`src/rtl/comp_serial_nbit.sv`:
```
// Bit-serial unsigned magnitude comparator with a start/done handshake.
// It compares the operands MSB first, one bit per clock, and stops at the
// first bit where they differ. All outputs are registered.
//
// state   | meaning
// --------+-----------------------------------------------------------
// IDLE    | waiting for i_start; the gt/lt/eq flags hold the last result
// CMP     | comparing the operand MSBs, shifting left while they match
// DONE    | one-cycle o_done pulse; the result flags are valid
module comp_serial_nbit #(
    parameter int WIDTH = 8
) (
    input  logic             clk,
    input  logic             rst_n,
    input  logic             i_start,
    input  logic [WIDTH-1:0] i_a,
    input  logic [WIDTH-1:0] i_b,
    output logic             o_busy,
    output logic             o_done,
    output logic             o_gt,
    output logic             o_lt,
    output logic             o_eq
);

    // A single-bit operand still needs one counter bit, which holds 0.
    localparam int CW = (WIDTH > 1) ? $clog2(WIDTH) : 1;
    localparam logic [CW-1:0] CNT_LOAD = CW'(WIDTH - 1);

    localparam logic [1:0] ST_IDLE = 2'd0;
    localparam logic [1:0] ST_CMP  = 2'd1;
    localparam logic [1:0] ST_DONE = 2'd2;

    logic [1:0]       r_state;
    logic [WIDTH-1:0] r_sa;
    logic [WIDTH-1:0] r_sb;
    logic [CW-1:0]    r_cnt;
    logic             r_busy;
    logic             r_done;
    logic             r_gt;
    logic             r_lt;
    logic             r_eq;

    logic w_msb_a;
    logic w_msb_b;
    logic w_last;

    // The bit under comparison always sits at the top of the shift registers.
    assign w_msb_a = r_sa[WIDTH-1];
    assign w_msb_b = r_sb[WIDTH-1];
    assign w_last  = (r_cnt == '0);

    // Sequencer: capture the operands, walk the bits, and register the result.
    always_ff @(posedge clk or negedge rst_n) begin
        if (!rst_n) begin
            r_state <= ST_IDLE;
            r_sa    <= '0;
            r_sb    <= '0;
            r_cnt   <= '0;
            r_busy  <= 1'b0;
            r_done  <= 1'b0;
            r_gt    <= 1'b0;
            r_lt    <= 1'b0;
            r_eq    <= 1'b0;
        end else begin
            case (r_state)
                ST_IDLE: begin
                    r_done <= 1'b0;
                    if (i_start) begin
                        r_sa    <= i_a;
                        r_sb    <= i_b;
                        r_cnt   <= CNT_LOAD;
                        r_gt    <= 1'b0;
                        r_lt    <= 1'b0;
                        r_eq    <= 1'b0;
                        r_busy  <= 1'b1;
                        r_state <= ST_CMP;
                    end
                end
                ST_CMP: begin
                    if (w_msb_a && !w_msb_b) begin
                        r_gt    <= 1'b1;
                        r_busy  <= 1'b0;
                        r_done  <= 1'b1;
                        r_state <= ST_DONE;
                    end else if (!w_msb_a && w_msb_b) begin
                        r_lt    <= 1'b1;
                        r_busy  <= 1'b0;
                        r_done  <= 1'b1;
                        r_state <= ST_DONE;
                    end else if (w_last) begin
                        r_eq    <= 1'b1;
                        r_busy  <= 1'b0;
                        r_done  <= 1'b1;
                        r_state <= ST_DONE;
                    end else begin
                        r_sa  <= r_sa << 1;
                        r_sb  <= r_sb << 1;
                        r_cnt <= r_cnt - 1'b1;
                    end
                end
                ST_DONE: begin
                    // i_start is ignored here. The earliest new accept is in the
                    // next IDLE cycle.
                    r_done  <= 1'b0;
                    r_state <= ST_IDLE;
                end
                default: begin
                    r_busy  <= 1'b0;
                    r_done  <= 1'b0;
                    r_state <= ST_IDLE;
                end
            endcase
        end
    end

    assign o_busy = r_busy;
    assign o_done = r_done;
    assign o_gt   = r_gt;
    assign o_lt   = r_lt;
    assign o_eq   = r_eq;

endmodule

```
`config.mk`:
```
export PLATFORM = asap7
export DESIGN_NAME = comp_serial_nbit
export DESIGN_NICKNAME = d
export VERILOG_FILES = /design/src/rtl/comp_serial_nbit.sv
export SDC_FILE = /design/constraint.sdc
export NUM_CORES = 1
export LEC_CHECK = 0
export ABC_AREA = 1
export ABC_CLOCK_PERIOD_IN_PS = 760
export BUFFER_PORTS_ARGS = -buffer_cell BUFx2_ASAP7_75t_R
export CORE_ASPECT_RATIO = 1.1
export CORE_MARGIN = 1
export CORE_UTILIZATION = 24
export CORNER = TC
export DETAILED_ROUTE_END_ITERATION = 8
export PLACE_DENSITY = 0.47
export RECOVER_POWER = 25
export REMOVE_ABC_BUFFERS = 1
export SLEW_MARGIN = 20
export SYNTH_ARGS = -nofsm -noshare
export SYNTH_HDL_FRONTEND = slang
export SYNTH_SLANG_ARGS = --single-unit
```
`constraint.sdc`:
```
# times in ps, capacitances in fF
create_clock -name clk -period 760 [get_ports clk]
set_clock_uncertainty 10 [all_clocks]
set_input_delay 0 -clock clk [delete_from_list [all_inputs] [get_ports clk]]
set_output_delay 0 -clock clk [all_outputs]
set_load 1 [all_outputs]
```
==> results of run 1 <==
## final timing paths
path	start	to	cells after the start
worst min-delay path	i_b[6]	r_sb[6]	7
min in group asynchronous	rst_n	r_state[1]	5
max in group asynchronous	rst_n	r_cnt[2]	5
worst min register to register	o_busy	o_busy	1
worst max register to register	r_state[1]	r_sb[3]	5
worst max-delay path	r_state[1]	r_sb[3]	5
## area by class of cell
type	instances	area (sq um)
fill	519	69.8
clock buffer	3	0.219
tap	78	2.27
inverter	27	1.25
sequential	26	9.86
multi-input combinational	117	12.8
timing repair buffer	67	5.03
tie	26	1.14
## per-layer routing
layer  track usage (%)  vias to the layer above  wire (um)  part of all wire (%)
M1                   -                      701          -                     -
M4                1.32                       12         27                   6.4
M6                   0                        0          0                     0
M7                   0                        -          0                     0
M5                1.01                        0         13                   3.1
M3                7.83                       43        212                    50
M2                8.18                      904        169                    40
## critical path, stage by stage, from the launching register on
cell and delay, ps:
DFFASRHQNx1 99, NAND2x2 99, NOR2x2 43, NOR2x2 56
OAI21x1 26, NAND2x2 16
## sequential cells by signal, indices dropped and copies added, names as in the netlist, 2 cells and up
name     cells
r_state      2
r_sa         8
r_cnt        3
r_sb         8
## stage by stage
stage / total power (uW) / hold slack [ps] / setup slack (ps)
detailed placement: 266 / 15.4 / 367
CTS: 287 / 3.81 / 365
global route: 303 / 3.38 / 374
global placement: 265 / 15.8 / 370
finish: 286 / 5.40 / 387
floorplan: 242 / -31.2 / 404
## cell usage after synthesis
cell,instances
NOR2x2,3
DFFASRHQNx1,26
NOR2x1,4
OAI21x1,38
NAND3x1,2
AND3x4,1
XOR2x2,1
INVx3,1
AO21x1,2
BUFx6f,3
NAND2x1,47
BUFx3,2
BUFx2,1
INVx2,3
BUFx12f,1
AND4x1,1
AOI21x1,4
TIEHIx1,1
INVx1,23
OA31x2,1
OA21x2,1
BUFx4f,3
NAND2x2,12
## where the power goes
group,leakage [uW],internal (uW),total (uW),switching [uW]
clock network,0.000205,4.16,16.0,11.9
logic,0.0151,66.0,182,116
registers,0.00439,67.6,88.6,20.9
total,0.0197,138,286,148
## cells by family after synthesis
family	Yosys count	synth area share, %
and+or+nand+nor	70	28.8
AOI/OAI and AO/OA	46	21.3
buffers and inverters	37	10.1
DFF	26	39.0
xor gates and xnor gates	1	0.634
other	1	0.173
==> qor.txt, run 1 <==
1st-iter DRT viols: 41
Mapped Area: 25.3 sq um
register area share after synthesis: 39.0%
Cell variety after synth: 23
worst skew pair latency: 51 ps
leak pwr: 0.0197 uW
CTS tree: done
design area: 32.6 sq um
largest net degree at the start of global routing: 32
detailed placer's ending HPWL: 300 um
row cnt: 39
Synth top area share: 39.0%
Syn Area/Cell: 0.140 sq um
drt wl/cell: 1.23 um
r2r setup slk: 387 ps
CP required: 783 ps
final hold violations: 0
Boundary Pins: 24
IO buf count: 23
area leader, netlist: DFFASRHQNx1
Crit Path Max Fanout: 31
Critical Path End Type: flip-flop
hold buffers post-CTS: 42
CTS buffer count: 3
Final Util: 31.9%
PwrDens: 8780 nW/um^2
outcome: complete, no violations
Nets: 287
routed vias: 1660
setup bufs post-CTS: 0
Worst VDD drop: 2.55 mV
Final ANT Viol Nets: 0
antenna cells: 0
Hold Crit Class: input port to flip-flop
First-pass DRT Iterations: 3
setup TNS: 0 ps
clk sinks: 26
# H-tree levels: 1
vias per inst: 4.83
Placed Cells: 297
# Max-Cap Violations: 0
YS warnings: 1
most common cell after layout, fill and taps aside: BUFx2
drt total wl: 422 um
top cells by area, synth: DFFASRHQNx1 (39%), OAI21x1 (18%), NAND2x1 (16%), NAND2x2 (6.9%), INVx1 (4.0%)
Setup Viol. Count Final: 0
Residual DRC: 0
synthesis-to-finish area growth: 28.9%
GR Overflow Total: 0
vias in the first global route: 1682
clock-pin slew on the worst setup and hold paths: 43 ps
first-pass GRT wire length: 738 um
DP Area: 29.0 sq um
RSZ-0062 raised after global routing: no
Core Area: 102 sq um
Slew Viols, Final: 0
Layout Cells excl Fill: 344
initial core utilization: 24.7%
Tmin final: 373 ps
Worst Path Arrival: 396 ps
die width: 11.8 um
Yosys reg bits: 26
share of layout cells above drive strength 1: 35.0%
Mapped Cells: 181
Worst-Margin Slew: 221 ps
die area: 150 sq um
post_cts resized: 0
gr usage total: 3.76%
max_slew headroom: 31.1%
fin crit share: 49.0%
CTS Buffer Depth: 2
Setup crit start kind: flip-flop
most frequent cells in the layout: BUFx2 (68), NAND2x1 (47), OAI21x1 (38)
Die Height: 12.8 um
Final Wtd Congestion: 0.513
CTS root buffer: BUFx2
Max Freq: 2680 MHz
WS Path Type: flip-flop to flip-flop
Note: power is estimated with default switching activity, not from simulation.
==> inputs of run 2 (changes only) <==
ABC_CLOCK_PERIOD_IN_PS = 370   (was 760)
clock period = 370 ps   (was 760 ps; I/O delays follow)
==> qor.txt, run 2 (synthesized netlist as in run 1, its figures left out) <==
CTS buffer count: 3
# Max-Cap Violations: 0
fin crit share: 83.5%
post_cts resized: 0
die area: 150 sq um
WS Path Type: flip-flop to flip-flop
Max Freq: 3240 MHz
Worst Path Arrival: 334 ps
delay-heaviest family, CP: simple AND/OR/NAND/NOR gates
post-route setup slack: 61.2 ps
WP buf/inv: 1
vias per inst: 4.87
drt wl/cell: 1.29 um
Setup crit start: r_state[1]
most frequent cells in the layout: BUFx2 (68), NAND2x1 (47), OAI21x1 (38)
routed vias: 1691
FF-to-FF Start: r_state[1]
clock power share: 7.2%
Logic pwr share: 62.5%
worst path cell trace: NAND2x2, BUFx3, NAND2x1, OAI21x1, NAND2x1, NAND2x2
Seq pwr share: 30.3%
CP max stage cell: DFFASRHQNx1
Worst VDD drop: 3.73 mV
Crit Path Max Fanout: 20
Final ANT Viol Nets: 0
worst skew pair latency: 51 ps
First-pass DRT Iterations: 3
PwrDens: 18300 nW/um^2
worst hold start: i_b[5]
Setup Viol. Count Final: 0
die width: 11.8 um
row cnt: 39
clock-pin slew on the worst setup and hold paths: 45 ps
routed length on M2: 187 um
Final Wtd Congestion: 0.512
Slew Viols, Final: 0
final hold violations: 0
vias in the first global route: 1732
synthesis-to-finish area growth: 29.9%
Worst-Margin Slew: 120 ps
# H-tree levels: 1
Nets: 289
largest net degree at the start of global routing: 27
share of layout cells above drive strength 1: 35.7%
drt total wl: 447 um
CTS Buffer Depth: 2
CP required: 396 ps
WL M4: 25 um
Hold Crit Class: input port to flip-flop
CTS root buffer: BUFx2
switching power: 309 uW
most common cell after layout, fill and taps aside: BUFx2
first-pass GRT wire length: 759 um
max_slew headroom: 62.5%
Net Sw Frac: 51.5%
detailed placer's ending HPWL: 315 um
IO buf count: 23
leak pwr: 0.0198 uW
GR Overflow Total: 0
1st-iter DRT viols: 25
clk sinks: 26
RSZ-0062 raised after global routing: no
Worst path max stage delay: 98 ps
gr usage total: 3.91%
setup TNS: 0 ps
Residual DRC: 0
Critical Path End Type: flip-flop
top flop regs: r_sa x8, r_sb x8, r_cnt x3
outcome: complete, no violations
dpl ws: 64.0 ps
Boundary Pins: 24
CTS tree: done
internal power: 291 uW
M3 Wirelength: 221 um
setup bufs post-CTS: 0
Core Area: 102 sq um
Tmin final: 309 ps
Setup crit start kind: flip-flop
Die Height: 12.8 um
initial core utilization: 24.7%
antenna cells: 0
==> run 2: cell count changes in the layout (fill, tap and decap cells not counted) <==
cell,before,now
BUFx3,0,4
BUFx6f,2,0
BUFx8,0,1
==> run 2: timing repair <==
item | 4_1_cts | 5_1_grt
endpoints found under the setup margin | 0 | 0
hold buffers | 42 | 0
hold endpoints to repair | 45 | 0
==> run 2: layout make-up <==
cell class	instances	area [sq um]
fill	541	69.5
multi-input combinational	117	12.8
sequential	26	9.86
timing repair buffer	69	5.09
tap	78	2.27
inverter	27	1.25
tie	26	1.14
clock buffer	4	0.394
==> run 2: path summary, 6_finish.rpt <==
kind                                 to  slack (ps)  depth (start not counted)
worst min-delay path            r_sb[5]           3                          7
worst max-delay path            r_sa[3]          61                          6
max in group asynchronous       r_sa[2]         307                          5
min in group asynchronous          o_lt          15                          5
worst max register to register  r_sa[3]          61                          6
worst min register to register   o_busy          44                          1
==> run 2: per-layer routing <==
layer | GRT usage, % | up-vias | share of wire (%)
M7 | 0 | - | 0
M5 | 0.980 | 0 | 2.7
M1 | - | 706 | -
M6 | 0 | 0 | 0
M2 | 8.42 | 933 | 42
M3 | 8.09 | 40 | 49
M4 | 1.59 | 12 | 5.6
==> run 2: worst min-delay path, stage by stage <==
cell and delay, ps:
BUFx2 15, BUFx2 17, BUFx2 17, NAND2x1 12
OAI21x1 8, NAND2x1 11, NAND2x1 8
==> run 2: stage by stage <==
stage	cell area, sq um	std cells	power, uW	hold slack [ps]	utilization [%]
floorplan	25.1	196	497	-31.2	-
global placement	29.4	301	551	15.8	28.7
detailed placement	29.4	301	554	15.5	28.7
CTS	32.8	347	608	0.800	32.1
global route	32.8	347	630	2.84	32.1
finish	32.8	347	600	3.24	32.1
==> run 2: power groups by stage <==
stage | sequential (uW) | clock, uW | combinational (uW)
6_report | 182 | 43.0 | 375
5_1_grt | 185 | 46.4 | 398
4_1_cts | 183 | 45.2 | 380
3_5_place_dp | 186 | 0 | 368
3_3_place_gp | 185 | 0 | 366
2_1_floorplan | 181 | 0 | 316
==> inputs of run 3 (changes only) <==
ABC_CLOCK_PERIOD_IN_PS = 295   (was 370)
clock period = 295 ps   (was 370 ps; I/O delays follow)
==> qor.txt, run 3 (synthesized netlist as in run 1, its figures left out) <==
antenna cells: 0
Worst-Margin Slew: 118 ps
switching power: 388 uW
WS Path Type: flip-flop to flip-flop
FF-to-FF Start: r_state[1]
CTS Buffer Depth: 2
# H-tree levels: 1
most frequent cells in the layout: BUFx2 (68), NAND2x1 (47), OAI21x1 (38)
CTS buffer count: 3
post-route setup slack: 20.3 ps
setup bufs post-CTS: 0
row cnt: 39
Critical Path End Type: flip-flop
drt wl/cell: 1.23 um
Net Sw Frac: 51.0%
top flop regs: r_sa x8, r_sb x8, r_cnt x3
drt total wl: 429 um
Layout Cells excl Fill: 348
Hold Path Depth: 7
Endpoint, Worst Hold: r_sb[5]
Setup crit start kind: flip-flop
routed length on M2: 174 um
Max Freq: 3640 MHz
max_slew headroom: 63.3%
most common cell after layout, fill and taps aside: BUFx2
CP required: 322 ps
RR Endpoint: r_sb[3]
Residual DRC: 0
final hold violations: 0
initial core utilization: 24.7%
Nets: 290
First-pass DRT Iterations: 4
DP Area: 29.6 sq um
Boundary Pins: 24
# Max-Cap Violations: 0
share of layout cells above drive strength 1: 35.9%
worst hold start: i_b[5]
Slew Viols, Final: 0
gr usage total: 3.86%
M3 Wirelength: 215 um
Die Height: 12.8 um
routed vias: 1656
Placed Cells: 302
first-pass GRT wire length: 749 um
internal power: 373 uW
Crit Path Max Fanout: 17
clk sinks: 26
r2r setup slk: 20 ps
outcome: complete, no violations
largest net degree at the start of global routing: 27
Worst Path Arrival: 302 ps
Setup Viol. Count Final: 0
Tmin final: 275 ps
vias per inst: 4.76
Seq pwr share: 29.5%
die area: 150 sq um
WL M4: 23 um
Hold Crit Class: input port to flip-flop
vias in the first global route: 1712
overall power: 760 uW
Final ANT Viol Nets: 0
1st-iter DRT viols: 21
IO buf count: 23
RSZ-0062 raised after global routing: no
synthesis-to-finish area growth: 30.7%
hold buffers post-CTS: 42
Worst VDD drop: 5.67 mV
dpl ws: 23.1 ps
Final Util: 32.3%
clock power share: 7.1%
Core Area: 102 sq um
Final Wtd Congestion: 0.525
PwrDens: 23000 nW/um^2
GR Overflow Total: 0
die width: 11.8 um
fin crit share: 93.1%
post_cts resized: 0
CTS tree: done
Logic pwr share: 63.3%
clock-pin slew on the worst setup and hold paths: 48 ps
CTS root buffer: BUFx2
worst skew pair latency: 53 ps
detailed placer's ending HPWL: 312 um
leak pwr: 0.0201 uW
design area: 33.0 sq um
Reg2Reg Depth: 5
run 3: cell types whose count changed in the layout (fill, tap and decap cells not counted), sizes merged:
cell / delta
BUF: +1
run 3: final cells by class:
cell class | count | area, sq um
multi-input cells | 117 | 12.8
clock buffers | 4 | 0.394
fillers | 556 | 69.3
tie cells | 26 | 1.14
inverters | 27 | 1.25
flip-flops and latches | 26 | 9.86
well taps | 78 | 2.27
repair buffers | 70 | 5.29
run 3: critical path, stage by stage (launching register included):
cell and delay (ps):
DFFASRHQNx1 97, NAND2x2 37, NOR2x2 23, NOR2x2 46
OAI21x1 25, NAND2x2 16
run 3: per-layer routing:
metal | GRT usage [%] | vias up | part of all wire, %
M1 | - | 708 | -
M2 | 8.71 | 895 | 41
M3 | 7.68 | 38 | 50
M4 | 1.21 | 15 | 5.4
M5 | 1.28 | 0 | 3.5
M6 | 0 | 0 | 0
M7 | 0 | - | 0
run 3: power by group through the flow:
| stage | Sequential, uW | Clock (uW) | Combinational (uW) |
|---|---|---|---|
| after floorplan | 227 | 0 | 396 |
| after global placement | 229 | 0 | 473 |
| after detailed placement | 228 | 0 | 475 |
| after CTS | 225 | 56.5 | 490 |
| after global routing | 228 | 59.8 | 514 |
| final | 224 | 54.3 | 482 |
run 3: worst max path at each step:
stage | startpoint | to | slack [ps] | cells past startpoint
global placement | r_state[1] | r_sa[6] | 26 | 5
detailed placement | r_state[1] | r_sa[6] | 23 | 5
floorplan | r_state[0] | r_cnt[0] | -61 | 5
CTS | r_state[1] | r_sa[3] | 19 | 5
global route | r_state[1] | r_cnt[0] | 8 | 5
finish | r_state[1] | r_sb[3] | 20 | 5
run 3: metrics by stage:
| stage | TNS, ps | hold WS (ps) |
|---|---|---|
| 2_1_floorplan | -990 | -31.2 |
| 3_3_place_gp | 0 | 15.4 |
| 3_5_place_dp | 0 | 15.6 |
| 4_1_cts | 0 | 0.652 |
| 5_1_grt | 0 | 0.617 |
| 6_report | 0 | 1.64 |
